The PDK used here is IHP SG13G2 with a modified .lib file: the timing, capacitance and power values were changed, while the .lef, .gds and wire RC files are unchanged. All results below are for the modified .lib, and differ from what the original PDK gives.

==> src/rtl/cell_hist.sv <==
// Orientation-histogram accumulator: sums gradient magnitudes into NBINS bins per
// CELL_PIX-sample cell, then streams the finished histogram one bin per cycle.

module cell_hist_bin #(
    parameter int MAG_W  = 16,
    parameter int DATA_W = 32
) (
    input  logic              clk,
    input  logic              rst,
    input  logic              i_clear,
    input  logic              i_take,
    input  logic              i_hit,
    input  logic              i_done,
    input  logic [MAG_W-1:0]  i_mag,
    output logic [DATA_W-1:0] o_shadow
);
    localparam int SW = DATA_W + 1;

    logic [DATA_W-1:0] r_acc;
    logic [DATA_W-1:0] r_shadow;
    logic [DATA_W-1:0] w_acc_inc;
    logic [SW-1:0]     w_sum;

    // One spare carry bit detects overflow; the accumulator pins at all-ones.
    always_comb begin
        w_sum     = {1'b0, r_acc} + SW'(i_mag);
        w_acc_inc = r_acc;
        if (i_hit)
            w_acc_inc = w_sum[DATA_W] ? '1 : w_sum[DATA_W-1:0];
    end

    always_ff @(posedge clk) begin
        if (!rst) begin
            r_acc    <= '0;
            r_shadow <= '0;
        end else if (i_clear) begin
            r_acc <= '0;
        end else if (i_take) begin
            if (i_done) begin
                r_shadow <= w_acc_inc;
                r_acc    <= '0;
            end else begin
                r_acc <= w_acc_inc;
            end
        end
    end

    assign o_shadow = r_shadow;
endmodule

module cell_hist #(
    parameter int MAG_W    = 16,
    parameter int DATA_W   = 32,
    parameter int NBINS    = 9,
    parameter int CELL_PIX = 64
) (
    input  logic              clk,
    input  logic              rst,
    input  logic [MAG_W-1:0]  i_mag,
    input  logic [3:0]        i_bin,
    input  logic              i_valid,
    input  logic              clear,
    output logic [DATA_W-1:0] o_data,
    output logic [3:0]        o_bin,
    output logic              o_valid,
    output logic              o_last
);
    localparam int         PW       = (CELL_PIX > 1) ? $clog2(CELL_PIX) : 1;
    localparam logic [3:0] LAST_BIN = 4'(NBINS - 1);

    typedef enum logic {S_IDLE, S_STREAM} state_t;

    state_t                        r_state, w_state_nxt;
    logic [PW-1:0]                 r_pcnt;
    logic [3:0]                    r_idx, w_idx_nxt;
    logic [NBINS-1:0][DATA_W-1:0]  w_shadow;
    logic                          w_take, w_done;
    logic                          w_ov, w_ol;
    logic [DATA_W-1:0]             w_od;

    assign w_take = i_valid & ~clear;
    assign w_done = w_take && (r_pcnt == PW'(CELL_PIX - 1));

    // Out-of-range bin indices hit no lane, so they only advance the pixel count.
    for (genvar k = 0; k < NBINS; k++) begin : g_bin
        cell_hist_bin #(.MAG_W(MAG_W), .DATA_W(DATA_W)) u_bin (
            .clk      (clk),
            .rst      (rst),
            .i_clear  (clear),
            .i_take   (w_take),
            .i_hit    (i_bin == 4'(k)),
            .i_done   (w_done),
            .i_mag    (i_mag),
            .o_shadow (w_shadow[k])
        );
    end

    always_ff @(posedge clk) begin
        if (!rst)
            r_pcnt <= '0;
        else if (clear)
            r_pcnt <= '0;
        else if (w_take)
            r_pcnt <= w_done ? '0 : r_pcnt + 1'b1;
    end

    // State register
    always_ff @(posedge clk) begin
        if (!rst) begin
            r_state <= S_IDLE;
            r_idx   <= '0;
        end else begin
            r_state <= w_state_nxt;
            r_idx   <= w_idx_nxt;
        end
    end

    // Next state: a completion restarts the stream even on the final word of the previous one.
    always_comb begin
        w_state_nxt = r_state;
        w_idx_nxt   = r_idx;
        if (clear) begin
            w_state_nxt = S_IDLE;
            w_idx_nxt   = '0;
        end else if (w_done) begin
            w_state_nxt = S_STREAM;
            w_idx_nxt   = '0;
        end else if (r_state == S_STREAM) begin
            w_idx_nxt = r_idx + 1'b1;
            if (r_idx == LAST_BIN)
                w_state_nxt = S_IDLE;
        end
    end

    // Output decode
    always_comb begin
        w_ov = (r_state == S_STREAM) && !clear;
        w_ol = w_ov && (r_idx == LAST_BIN);
        w_od = w_shadow[r_idx];
    end

    // Data and bin hold their last values once the stream ends or is cleared.
    always_ff @(posedge clk) begin
        if (!rst) begin
            o_valid <= 1'b0;
            o_last  <= 1'b0;
            o_data  <= '0;
            o_bin   <= '0;
        end else begin
            o_valid <= w_ov;
            o_last  <= w_ol;
            if (w_ov) begin
                o_data <= w_od;
                o_bin  <= r_idx;
            end
        end
    end
endmodule

==> config.mk <==
export PLATFORM = ihp-sg13g2
export DESIGN_NAME = cell_hist
export DESIGN_NICKNAME = d
export VERILOG_FILES = /design/src/rtl/cell_hist.sv
export SDC_FILE = /design/constraint.sdc
export NUM_CORES = 2
export LEC_CHECK = 0
export BUFFER_PORTS_ARGS = -buffer_cell sg13g2_buf_2
export CAP_MARGIN = 40
export CORE_ASPECT_RATIO = 1.1
export CORE_MARGIN = 24
export CORE_UTILIZATION = 35
export DETAILED_ROUTE_END_ITERATION = 7
export GPL_TIMING_DRIVEN = 0
export LIB_FILES = /design/modified/sg13g2_stdcell_typ_1p20V_25C.lib
export PLACE_DENSITY = 0.52
export SLEW_MARGIN = 20
export SYNTH_ARGS = -nofsm -noshare
export SYNTH_HDL_FRONTEND = slang
export SYNTH_SLANG_ARGS = --single-unit
==> constraint.sdc <==
create_clock -name clk -period 7.3 [get_ports clk]
set_input_delay 0.365 -clock clk [delete_from_list [all_inputs] [get_ports clk]]
set_output_delay 0.365 -clock clk [all_outputs]
set_load 0.01 [all_outputs]
==> ihp-sg13g2_excerpts/config.mk <==
# Excerpt of ihp-sg13g2/config.mk
# The design's config.mk overrides what is set with ?=.
export DONT_USE_CELLS += \
sg13g2_lgcp_1 \
sg13g2_sighold \
sg13g2_slgcp_1 \
sg13g2_dfrbp_2
export IO_PLACER_V ?= Metal2
export IO_PLACER_H ?= Metal3
export MIN_ROUTING_LAYER    ?= Metal2
export MAX_ROUTING_LAYER    ?= Metal5
==> ihp-sg13g2_excerpts/tech.lef <==
# Excerpt of ihp-sg13g2/lef/sg13g2_tech.lef
LAYER Metal2
  TYPE ROUTING ;
  DIRECTION VERTICAL ;
  PITCH 0.48 ;
  WIDTH 0.20 ;
END Metal2
LAYER Metal3
  TYPE ROUTING ;
  DIRECTION HORIZONTAL ;
  PITCH 0.42 ;
  WIDTH 0.20 ;
END Metal3
LAYER Metal4
  TYPE ROUTING ;
  DIRECTION VERTICAL ;
  PITCH 0.48 ;
  WIDTH 0.20 ;
END Metal4
LAYER Metal5
  TYPE ROUTING ;
  DIRECTION HORIZONTAL ;
  PITCH 0.42 ;
  WIDTH 0.20 ;
END Metal5
# Excerpt of ihp-sg13g2/lef/sg13g2_stdcell.lef
SITE CoreSite
  CLASS CORE ;
  SIZE 0.48 BY 3.78 ;
END CoreSite
==> ihp-sg13g2_excerpts/setRC.tcl <==
# Excerpt of ihp-sg13g2/setRC.tcl
# kohm/um and pF/um, for estimates until the routed wires are extracted.
set_layer_rc -layer Metal2 -resistance 2.53519E-03 -capacitance 1.69121E-04
set_layer_rc -layer Metal3 -resistance 1.54329E-03 -capacitance 1.82832E-04
set_layer_rc -layer Metal4 -resistance 6.31424E-04 -capacitance 1.66454E-04
set_layer_rc -layer Metal5 -resistance 6.84051E-04 -capacitance 8.57431E-05
set_wire_rc -signal -resistance 2.07259E-03 -capacitance 1.73072E-04
set_wire_rc -clock -resistance 2.48603E-03 -capacitance 1.44812E-04
==> ihp-sg13g2_excerpts/modified/cells.lib <==
/* Modified .lib (not the original IHP SG13G2 values) */
/* Excerpt of the modified library that the flow read. It holds, for a selection of cell families,
   the type with the most total area after synthesis. Some cells of the worst setup path after
   layout are included. Delay tables are given for some arcs of that path, cut to the rows and
   columns near its slews and loads. Further tables are examples, with their first few index points
   only. Everything else is left out. */
/* /design/modified/sg13g2_stdcell_typ_1p20V_25C.lib (modified) */
library (sg13g2_stdcell_typ_1p20V_25C) {
  delay_model : table_lookup;
  capacitive_load_unit (1,pf);
  leakage_power_unit : "1pW";
  time_unit : "1ns";
  voltage_unit : "1V";
  input_threshold_pct_fall : 50;
  input_threshold_pct_rise : 50;
  nom_voltage : 1.2;
  output_threshold_pct_fall : 50;
  output_threshold_pct_rise : 50;
  slew_lower_threshold_pct_fall : 20;
  slew_lower_threshold_pct_rise : 20;
  slew_upper_threshold_pct_fall : 80;
  slew_upper_threshold_pct_rise : 80;
  power_lut_template (POWER_7x7ds1) {
    variable_1 : input_transition_time;
    variable_2 : total_output_net_capacitance;
  }
  lu_table_template (TIMING_DELAY_7x7ds1) {
    variable_1 : input_net_transition;
    variable_2 : total_output_net_capacitance;
  }
  power_lut_template (passive_POWER_7x1ds1) {
    variable_1 : input_transition_time;
  }
  cell (sg13g2_a21oi_1) {
    area : 9.072;
    cell_leakage_power : 100.74;
    pin (Y) {
      direction : "output";
      function : "!((A1*A2)+B1)";
      max_capacitance : 0.3;
      timing () {
        related_pin : "A1";
        timing_sense : negative_unate;
        timing_type : combinational;
        cell_rise (TIMING_DELAY_7x7ds1) {
          index_1 ("0.3294, 0.6408");
          index_2 ("0.001, 0.0234, 0.039");
          values ( \
            "0.171998, 0.472855, 0.633925", \
            "0.203539, 0.598561, 0.786332" \
          );
        }
      }
      internal_power () {
        related_pin : "B1";
        rise_power (POWER_7x7ds1) {
          index_1 ("0.0186, 0.0966, 0.174");
          index_2 ("0.001, 0.0234, 0.039");
          values ( \
            "0.00427727, 0.00513068, 0.00505195", \
            "0.0041639, 0.00465602, 0.00474763", \
            "0.00445762, 0.00451002, 0.0046235" \
          );
        }
      }
    }
    pin (A1) {
      direction : "input";
      capacitance : 0.00235086;
    }
    pin (A2) {
      direction : "input";
      capacitance : 0.0023786;
    }
    pin (B1) {
      direction : "input";
      capacitance : 0.00224507;
    }
  }
  cell (sg13g2_and2_1) {
    area : 9.072;
    cell_leakage_power : 115.592;
    pin (X) {
      direction : "output";
      function : "(A*B)";
      max_capacitance : 0.3;
    }
    pin (A) {
      direction : "input";
      capacitance : 0.0022883;
    }
    pin (B) {
      direction : "input";
      capacitance : 0.00228251;
    }
  }
  cell (sg13g2_and3_1) {
    area : 12.7008;
    pin (X) {
      direction : "output";
      function : "(A*B*C)";
      max_capacitance : 0.3;
      timing () {
        related_pin : "C";
        timing_sense : positive_unate;
        timing_type : combinational;
        cell_rise (TIMING_DELAY_7x7ds1) {
          index_1 ("0.0186, 0.0966, 0.174, 0.3294");
          index_2 ("0.001, 0.0234");
          values ( \
            "0.099877, 0.172974", \
            "0.12804, 0.201771", \
            "0.148196, 0.223341", \
            "0.178946, 0.256989" \
          );
        }
      }
    }
    pin (A) {
      direction : "input";
      capacitance : 0.00228215;
    }
    pin (B) {
      direction : "input";
      capacitance : 0.00226297;
    }
    pin (C) {
      direction : "input";
      capacitance : 0.00227023;
    }
  }
  cell (sg13g2_buf_1) {
    area : 7.2576;
    cell_leakage_power : 123.555;
    pin (X) {
      direction : "output";
      function : "A";
      max_capacitance : 0.3;
    }
    pin (A) {
      direction : "input";
      capacitance : 0.00176544;
    }
  }
  cell (sg13g2_buf_2) {
    area : 9.072;
    pin (X) {
      direction : "output";
      function : "A";
      max_capacitance : 0.6;
      timing () {
        related_pin : "A";
        timing_sense : positive_unate;
        timing_type : combinational;
        cell_rise (TIMING_DELAY_7x7ds1) {
          index_1 ("0.0966, 0.174, 0.3294");
          index_2 ("0.001, 0.0468, 0.078, 0.1296");
          values ( \
            "0.158029, 0.278382, 0.352264, 0.473776", \
            "0.198969, 0.321825, 0.39582, 0.517483", \
            "0.258218, 0.388222, 0.461012, 0.581967" \
          );
        }
      }
    }
    pin (A) {
      direction : "input";
      capacitance : 0.00204302;
    }
  }
  cell (sg13g2_dfrbpq_1) {
    area : 48.9888;
    cell_leakage_power : 484.99;
    pin (Q) {
      direction : "output";
      function : "IQ";
      max_capacitance : 0.3;
      timing () {
        related_pin : "CLK";
        timing_sense : non_unate;
        timing_type : rising_edge;
        cell_rise (TIMING_DELAY_7x7ds1) {
          index_1 ("0.0186, 0.0966, 0.174");
          index_2 ("0.001, 0.0234");
          values ( \
            "0.151623, 0.214909", \
            "0.188067, 0.251911", \
            "0.212965, 0.276693" \
          );
        }
      }
    }
    pin (CLK) {
      direction : "input";
      capacitance : 0.00238192;
      internal_power () {
        rise_power (passive_POWER_7x1ds1) {
          index_1 ("0.0186, 0.0966");
          values ( \
            "0.0167911, 0.016204" \
          );
        }
      }
    }
    pin (D) {
      direction : "input";
      capacitance : 0.00122087;
    }
    pin (RESET_B) {
      direction : "input";
      capacitance : 0.00437453;
    }
    ff (IQ,IQN) {
      clear : "RESET_B'";
      clocked_on : "CLK";
      next_state : "D";
    }
  }
  cell (sg13g2_inv_1) {
    area : 5.4432;
    cell_leakage_power : 41.5821;
    pin (Y) {
      direction : "output";
      function : "!(A)";
      max_capacitance : 0.3;
      timing () {
        related_pin : "A";
        timing_sense : negative_unate;
        timing_type : combinational;
        cell_rise (TIMING_DELAY_7x7ds1) {
          index_1 ("0.0186, 0.0966, 0.174");
          index_2 ("0.001, 0.0234");
          values ( \
            "0.020976, 0.0865948", \
            "0.0406301, 0.129927", \
            "0.0504485, 0.164251" \
          );
        }
      }
    }
    pin (A) {
      direction : "input";
      capacitance : 0.0031542;
    }
  }
  cell (sg13g2_mux4_1) {
    area : 38.1024;
    cell_leakage_power : 585.869;
    pin (X) {
      direction : "output";
      function : "(A0*(!S0*!S1))+(A1*(S0*!S1))+(A2*(!S0*S1))+(A3*(S0*S1))";
      max_capacitance : 0.3;
      timing () {
        related_pin : "A0";
        timing_sense : positive_unate;
        timing_type : combinational;
        cell_rise (TIMING_DELAY_7x7ds1) {
          index_1 ("0.0186, 0.0966, 0.174");
          index_2 ("0.001, 0.0234");
          values ( \
            "0.153992, 0.243236", \
            "0.1909, 0.280295", \
            "0.221763, 0.31222" \
          );
        }
      }
    }
    pin (A0) {
      direction : "input";
      capacitance : 0.00303282;
    }
    pin (A1) {
      direction : "input";
      capacitance : 0.00300812;
    }
    pin (A2) {
      direction : "input";
      capacitance : 0.00303134;
    }
    pin (A3) {
      direction : "input";
      capacitance : 0.00309866;
    }
    pin (S0) {
      direction : "input";
      capacitance : 0.00899117;
    }
    pin (S1) {
      direction : "input";
      capacitance : 0.00546967;
    }
  }
  cell (sg13g2_nand2_1) {
    area : 7.2576;
    cell_leakage_power : 64.9965;
    pin (Y) {
      direction : "output";
      function : "!(A*B)";
      max_capacitance : 0.3;
      timing () {
        related_pin : "A";
        timing_sense : negative_unate;
        timing_type : combinational;
        cell_fall (TIMING_DELAY_7x7ds1) {
          index_1 ("0.3294, 0.6408");
          index_2 ("0.001, 0.0234");
          values ( \
            "0.150001, 0.462879", \
            "0.194828, 0.611505" \
          );
        }
      }
    }
    pin (A) {
      direction : "input";
      capacitance : 0.00285707;
    }
    pin (B) {
      direction : "input";
      capacitance : 0.00294834;
    }
  }
  cell (sg13g2_nor2_1) {
    area : 7.2576;
    cell_leakage_power : 55.5587;
    pin (Y) {
      direction : "output";
      function : "!(A+B)";
      max_capacitance : 0.3;
    }
    pin (A) {
      direction : "input";
      capacitance : 0.00343597;
    }
    pin (B) {
      direction : "input";
      capacitance : 0.00329854;
    }
  }
  cell (sg13g2_nor4_1) {
    area : 10.8864;
    pin (Y) {
      direction : "output";
      function : "!(A+B+C+D)";
      max_capacitance : 0.3;
      timing () {
        related_pin : "C";
        timing_sense : negative_unate;
        timing_type : combinational;
        cell_rise (TIMING_DELAY_7x7ds1) {
          index_1 ("0.174, 0.3294");
          index_2 ("0.001, 0.0234");
          values ( \
            "0.247999, 0.742614", \
            "0.292241, 0.830995" \
          );
        }
      }
    }
    pin (A) {
      direction : "input";
      capacitance : 0.00337503;
    }
    pin (B) {
      direction : "input";
      capacitance : 0.00339339;
    }
    pin (C) {
      direction : "input";
      capacitance : 0.00335873;
    }
    pin (D) {
      direction : "input";
      capacitance : 0.00320083;
    }
  }
  cell (sg13g2_o21ai_1) {
    area : 9.072;
    cell_leakage_power : 154.501;
    pin (Y) {
      direction : "output";
      function : "!((A1+A2)*B1)";
      max_capacitance : 0.3;
      timing () {
        related_pin : "A2";
        timing_sense : negative_unate;
        timing_type : combinational;
        cell_rise (TIMING_DELAY_7x7ds1) {
          index_1 ("0.0966, 0.174, 0.3294");
          index_2 ("0.001, 0.0234");
          values ( \
            "0.138878, 0.398147", \
            "0.171496, 0.453136", \
            "0.218555, 0.555357" \
          );
        }
      }
      internal_power () {
        related_pin : "B1";
        rise_power (POWER_7x7ds1) {
          index_1 ("0.0186, 0.0966");
          index_2 ("0.001, 0.0234");
          values ( \
            "0.00201958, 0.00263202", \
            "0.00183669, 0.00235055" \
          );
        }
      }
    }
    pin (A1) {
      direction : "input";
      capacitance : 0.00269724;
    }
    pin (A2) {
      direction : "input";
      capacitance : 0.00267248;
    }
    pin (B1) {
      direction : "input";
      capacitance : 0.0025677;
    }
  }
  cell (sg13g2_or2_1) {
    area : 9.072;
    cell_leakage_power : 126.385;
    pin (X) {
      direction : "output";
      function : "(A+B)";
      max_capacitance : 0.3;
      timing () {
        related_pin : "A";
        timing_sense : positive_unate;
        timing_type : combinational;
        cell_rise (TIMING_DELAY_7x7ds1) {
          index_1 ("0.0186, 0.0966, 0.174");
          index_2 ("0.001, 0.0234");
          values ( \
            "0.0738404, 0.160267", \
            "0.122525, 0.209637", \
            "0.153921, 0.242172" \
          );
        }
      }
    }
    pin (A) {
      direction : "input";
      capacitance : 0.00232062;
    }
    pin (B) {
      direction : "input";
      capacitance : 0.00215929;
    }
  }
  cell (sg13g2_tiehi) {
    area : 7.2576;
    cell_leakage_power : 58.6468;
    pin (L_HI) {
      direction : "output";
      function : "1";
    }
  }
  cell (sg13g2_xnor2_1) {
    area : 14.5152;
    cell_leakage_power : 192.819;
    pin (Y) {
      direction : "output";
      function : "!(A^B)";
      max_capacitance : 0.3;
      timing () {
        related_pin : "A";
        timing_sense : non_unate;
        timing_type : combinational;
        cell_rise (TIMING_DELAY_7x7ds1) {
          index_1 ("0.0186, 0.0966, 0.174");
          index_2 ("0.001, 0.0234, 0.039");
          values ( \
            "0.0652753, 0.223698, 0.331616", \
            "0.0983254, 0.2623, 0.370655", \
            "0.118857, 0.29564, 0.404932" \
          );
        }
      }
    }
    pin (A) {
      direction : "input";
      capacitance : 0.00449743;
    }
    pin (B) {
      direction : "input";
      capacitance : 0.00407065;
    }
  }
}
# results with the modified .lib
Use of the excerpt's cells after synthesis --
Instances and area:
- dfrbpq_1 | number 625, area 30618.0 um^2
- o21ai_1 | number 684, area 6205.2 um^2
- a21oi_1 | number 519, area 4708.4 um^2
- buf_1 | number 610, area 4427.1 um^2
- nand2_1 | number 496, area 3599.8 um^2
- xnor2_1 | number 204, area 2961.1 um^2
- nor2_1 | number 390, area 2830.5 um^2
- mux4_1 | number 64, area 2438.6 um^2
- and2_1 | number 156, area 1415.2 um^2
- buf_2 | number 152, area 1378.9 um^2
- inv_1 | number 194, area 1056.0 um^2
- and3_1 | number 46, area 584.2 um^2
- nor4_1 | number 47, area 511.7 um^2
- or2_1 | number 48, area 435.5 um^2
- tiehi | number 1, area 7.3 um^2
- other types (23) | number 1187, area 13829.2 um^2
- all cells | number 5423, area 77006.6 um^2

Slew, load and delay along the final worst setup path --
Loads are pin plus wire capacitance. Wire resistance can move a delay away from a plain table lookup.
Launch: path kind input to register, input arrival 0.3650 ns
Arcs:
- buf_4 | arc A->X, transitions rise->rise, input wire delay 0.0001 ns, input transition 0.0001 ns, load 0.0507 pF, cell delay 0.1696 ns
- buf_1 | arc A->X, transitions rise->rise, input wire delay 0.0017 ns, input transition 0.1090 ns, load 0.0882 pF, cell delay 0.5608 ns
- buf_4 | arc A->X, transitions rise->rise, input wire delay 0.0007 ns, input transition 0.6112 ns, load 0.0808 pF, cell delay 0.5434 ns
- buf_2 | arc A->X, transitions rise->rise, input wire delay 0.0004 ns, input transition 0.1898 ns, load 0.1006 pF, cell delay 0.4537 ns
- buf_4 | arc A->X, transitions rise->rise, input wire delay 0.0023 ns, input transition 0.3559 ns, load 0.0582 pF, cell delay 0.4111 ns
- buf_1 | arc A->X, transitions rise->rise, input wire delay 0.0006 ns, input transition 0.1401 ns, load 0.0966 pF, cell delay 0.6123 ns
- nor2_1 | arc B->Y, transitions rise->fall, input wire delay 0.0098 ns, input transition 0.6687 ns, load 0.0040 pF, cell delay 0.2049 ns
- nor4_1 | arc C->Y, transitions fall->rise, input wire delay 0.0000 ns, input transition 0.1906 ns, load 0.0042 pF, cell delay 0.3242 ns
- o21ai_1 | arc A1->Y, transitions rise->fall, input wire delay 0.0000 ns, input transition 0.2768 ns, load 0.0052 pF, cell delay 0.2043 ns
- buf_2 | arc A->X, transitions fall->fall, input wire delay 0.0000 ns, input transition 0.1244 ns, load 0.0252 pF, cell delay 0.2355 ns
- nand2_1 | arc B->Y, transitions fall->rise, input wire delay 0.0002 ns, input transition 0.0890 ns, load 0.0208 pF, cell delay 0.2157 ns
- a221oi_1 | arc A1->Y, transitions rise->fall, input wire delay 0.0006 ns, input transition 0.1888 ns, load 0.0096 pF, cell delay 0.2682 ns
- o21ai_1 | arc A2->Y, transitions fall->rise, input wire delay 0.0002 ns, input transition 0.2290 ns, load 0.0036 pF, cell delay 0.2229 ns
- buf_2 | arc A->X, transitions rise->rise, input wire delay 0.0000 ns, input transition 0.1627 ns, load 0.0261 pF, cell delay 0.2598 ns
- and3_1 | arc C->X, transitions rise->rise, input wire delay 0.0005 ns, input transition 0.1117 ns, load 0.0038 pF, cell delay 0.1411 ns
- buf_4 | arc A->X, transitions rise->rise, input wire delay 0.0000 ns, input transition 0.0408 ns, load 0.0218 pF, cell delay 0.1685 ns
- buf_1 | arc A->X, transitions rise->rise, input wire delay 0.0002 ns, input transition 0.0648 ns, load 0.0532 pF, cell delay 0.3676 ns
- nand2_1 | arc A->Y, transitions rise->fall, input wire delay 0.0008 ns, input transition 0.3734 ns, load 0.0226 pF, cell delay 0.4724 ns
- buf_4 | arc A->X, transitions fall->fall, input wire delay 0.0004 ns, input transition 0.3845 ns, load 0.0352 pF, cell delay 0.3294 ns
- buf_1 | arc A->X, transitions fall->fall, input wire delay 0.0000 ns, input transition 0.0901 ns, load 0.0696 pF, cell delay 0.4078 ns
- a21oi_1 | arc A1->Y, transitions fall->rise, input wire delay 0.0003 ns, input transition 0.3691 ns, load 0.0083 pF, cell delay 0.2782 ns
- nor2_1 | arc B->Y, transitions rise->fall, input wire delay 0.0001 ns, input transition 0.2701 ns, load 0.0101 pF, cell delay 0.2029 ns
- nor3_1 | arc C->Y, transitions fall->rise, input wire delay 0.0002 ns, input transition 0.1706 ns, load 0.0025 pF, cell delay 0.1972 ns
End of the path: arrival time 7.6358 ns, data required time 7.7374 ns, setup slack 0.1016 ns

# results with the modified .lib
==> impl_metrics.json <==
{
  "run_status": "finished, violations left",
  "violated_checks": "fanout limit",
  "final-setup-viol-count": 0,
  "netlist-cell-type-count": 38,
  "grt_util_all_layers_pct": 15.3,
  "areaGrowthSynthToFinish_pct": 15.3,
  "tritoncts": "done",
  "grt_start_max_net_pins": 17,
  "io_buffers": 38,
  "vias_per_cell": 7.01,
  "dominant_combinational_cell_family_by_area_after_synthesis": "simple AND/OR/NAND/NOR gates",
  "postSynthRegisterBits": 625,
  "inserted_clock_buffers": 96,
  "clk_transition_reported_paths_ns": 0.05,
  "row_count": 129,
  "post_cts_hold_buffer_count": 0,
  "routed_wire_length_per_instance_um": 49.7,
  "coreArea_mm2": 0.218,
  "design.portCount": 62,
  "headroom_to_the_max_slew_limit_pct": 52.3,
  "postCtsSetupBuffers": 0,
  "max_freq_mhz": 139,
  "synth_top_cells_by_area": "sg13g2_dfrbpq_1, sg13g2_o21ai_1, sg13g2_a21oi_1",
  "timing_worst_slew_pin_value_ns": 1.20,
  "synth_area_per_cell_um2": 14.2,
  "crit_arrival_ns": 7.64,
  "placement.cell_area_mm2": 0.0843,
  "finalHoldViolations": 0,
  "synth_area_mm2": 0.0770,
  "synth_top_area_share_pct": 39.8,
  "floorplan.tapcells": 0,
  "total_count_of_max_transition_violations_in_the_final_report": 0,
  "vias": 45700,
  "drt-pass1-iter-count": 6,
  "globalRoute.totalOverflow": 0,
  "place_hpwl_um": 266000,
  "timing.clock.skew_ns": 0.0123,
  "number_of_fill_cells_in_the_layout": 13800,
  "critical_path_capture_point_type": "flip-flop",
  "pre_cts_slack_ns": -0.631,
  "place.gp.congestion": 0.558,
  "p_leak_nw": 8460,
  "htree_num_levels": 4,
  "synth_compound_area_share_pct": 19.4,
  "final_critical_path_time_including_i_o_delays_and_setup_ns": 7.20,
  "synth_xor_xnor_area_share_pct": 4.64,
  "synthesis_warning_total": 1,
  "min-delay-path-class": "in2reg",
  "pwr_density_cell_mw_per_mm2": 130,
  "nets": 6533,
  "design.die.area_mm2": 0.267,
  "critical_path_class": "in2reg",
  "cts_root_buffer": "sg13g2_buf_16",
  "starting_density_of_the_core_pct": 35.3,
  "synth-seq-area-share_pct": 39.8,
  "post_cts.resized_instances": 0,
  "ys.flop_type": "sg13g2_dfrbpq_1",
  "crit_required_ns": 7.74,
  "initial_antenna_violation_count": 5,
  "remaining_drc_errors": 0,
  "routed_wl_um": 324000,
  "cts_sinks": 625,
  "post_synth_and_or_nand_nor_area_fraction_pct": 21.4,
  "layout_setup_ws_ns": 0.102,
  "die_h_um": 540,
  "peakVddDrop_uv": 6620,
  "crit_fanout": 8,
  "finalInstanceArea_mm2": 0.0888,
  "wire_length_of_the_first_global_routing_pass_um": 419000,
  "drv_fanout": 2,
  "clockBufferDepth": 3,
  "clock_latency_ns": 0.62,
  "drv.max_cap_violation_count": 0,
  "start_kind": "input pin",
  "ant_nets": 0,
  "yosys-mux-area-fraction_pct": 4.46,
  "initialDrtViolationCount": 5347,
  "post-synth-top-area-cell": "sg13g2_dfrbpq_1",
  "vias_in_the_first_global_route": 40600,
  "layout-drive-gt1-share_pct": 6.04,
  "rsz0062_at_grt": "false",
  "syn_inst": 5423,
  "final_min_period_over_clock_period_pct": 98.6,
  "die_x_um": 495
}
[cells in the mapped netlist, types with 10 or more instances]
cell type	n
sg13g2_nand2b_1	77
sg13g2_buf_8	19
sg13g2_or2_1	48
sg13g2_a21o_1	88
sg13g2_nand3b_1	20
sg13g2_and2_1	156
sg13g2_mux4_1	64
sg13g2_o21ai_1	684
sg13g2_nor2_1	390
sg13g2_dfrbpq_1	625
sg13g2_buf_4	41
sg13g2_nor2_2	10
sg13g2_nor3_1	226
sg13g2_nor3_2	13
sg13g2_nand2_1	496
sg13g2_buf_1	610
sg13g2_a221oi_1	122
sg13g2_buf_2	152
sg13g2_mux2_1	55
sg13g2_xor2_1	42
sg13g2_and3_1	46
sg13g2_a21oi_1	519
sg13g2_xnor2_1	204
sg13g2_nand4_1	51
sg13g2_and4_1	26
sg13g2_inv_1	194
sg13g2_a22oi_1	101
sg13g2_nor4_1	47
sg13g2_nand3_1	164
sg13g2_or3_1	25
sg13g2_nor2b_1	87
[critical path, cell delays in order]
cell and delay (ns):
sg13g2_buf_4 0.17, sg13g2_buf_1 0.56, sg13g2_buf_4 0.54, sg13g2_buf_2 0.45, sg13g2_buf_4 0.41, sg13g2_buf_1 0.61
sg13g2_nor2_1 0.20, sg13g2_nor4_1 0.32, sg13g2_o21ai_1 0.20, sg13g2_buf_2 0.24, sg13g2_nand2_1 0.22, sg13g2_a221oi_1 0.27
sg13g2_o21ai_1 0.22, sg13g2_buf_2 0.26, sg13g2_and3_1 0.14, sg13g2_buf_4 0.17, sg13g2_buf_1 0.37, sg13g2_nand2_1 0.47
sg13g2_buf_4 0.33, sg13g2_buf_1 0.41, sg13g2_a21oi_1 0.28, sg13g2_nor2_1 0.20, sg13g2_nor3_1 0.20
[metal layers]
metal / wire length, um / vias to the layer above / part of all wire, % / global-route usage [%]
Metal1: - / 20600 / - / -
Metal2: 137000 / 21800 / 42 / 34.1
Metal3: 146000 / 3011 / 45 / 24.9
Metal4: 35900 / 236 / 11 / 2.63
Metal5: 4490 / - / 1.4 / 0.544
[per-stage QoR]
step / power (W) / instances / hold WS (ns) / utilization (%) / TNS, ns
2_1_floorplan: 0.00736 / 6047 / 0.290 / - / 0
3_3_place_gp: 0.00756 / 6085 / 0.317 / 37.6 / 0
3_5_place_dp: 0.00762 / 6410 / 0.325 / 38.7 / -14.98
4_1_cts: 0.0115 / 6509 / 0.191 / 40.7 / 0
5_1_grt: 0.0117 / 6510 / 0.217 / 40.7 / 0
6_report: 0.0116 / 6514 / 0.335 / 40.7 / 0
[cells by family (layout without fill, tap and decap cells)]
group,Yosys count,in the layout
multiplexers,119,119
buffers and inverters,1019,1482
AND/OR/NAND/NOR,1896,1896
AO/OA/AOI/OAI,1517,1517
XOR/XNOR,246,246
flip-flops,625,625
other,1,629
[state kept, by name, summed over array words and instances (netlist names)]
name	flops
g_bin.u_bin.r_acc	288
o_data	32
r_pcnt	6
o_valid	1
o_last	1
o_bin	4
g_bin.u_bin.o_shadow	288
r_idx	4
r_state	1
[path summary, 6_finish.rpt]
path | from | end | slack (ns) | depth (start not counted)
worst max-delay path | i_mag[2] | g_bin[4].u_bin.r_acc[0] | 0.10 | 23
worst min-delay path | i_valid | r_pcnt[0] | 0.34 | 3
worst max register to register | r_pcnt[1] | g_bin[3].u_bin.o_shadow[8] | 0.97 | 14
worst min register to register | g_bin[8].u_bin.o_shadow[15] | g_bin[8].u_bin.o_shadow[15] | 0.34 | 2
[power breakdown]
part	switching [W]	internal [W]
Combinational	0.000379	0.000154
Sequential	0.000000395	0.00701
Clock	0.00104	0.00298
[final cells by class]
type / instances / area (um^2) / area share [%]
Multi-Input combinational cell: 3778 / 38400 / 43.3
Timing Repair Buffer: 364 / 2770 / 3.12
Tie cell: 625 / 4540 / 5.11
Antenna cell: 4 / 21.8 / 0.0245
Buffer: 823 / 6890 / 7.77
Inverter: 196 / 1070 / 1.21
Clock buffer: 99 / 4460 / 5.02
Sequential cell: 625 / 30600 / 34.5
[layout by cell type, fill, tap and decap left out, drive strengths merged, types with 46 or more instances in the layout]
master and n:
nor4 53, nor2 400, mux2 55, xnor2 204, dfrbpq 625, buf 1286
a22oi 101, and3 46, a21o 88, nand3 164, tiehi 625, a221oi 122
nand2 498, nor3 239, and2 156, or2 48, a21oi 522, nand2b 77
inv 196, o21ai 684, nor2b 87, mux4 64, nand4 51
No activity file was read; power rests on OpenSTA's default activity.
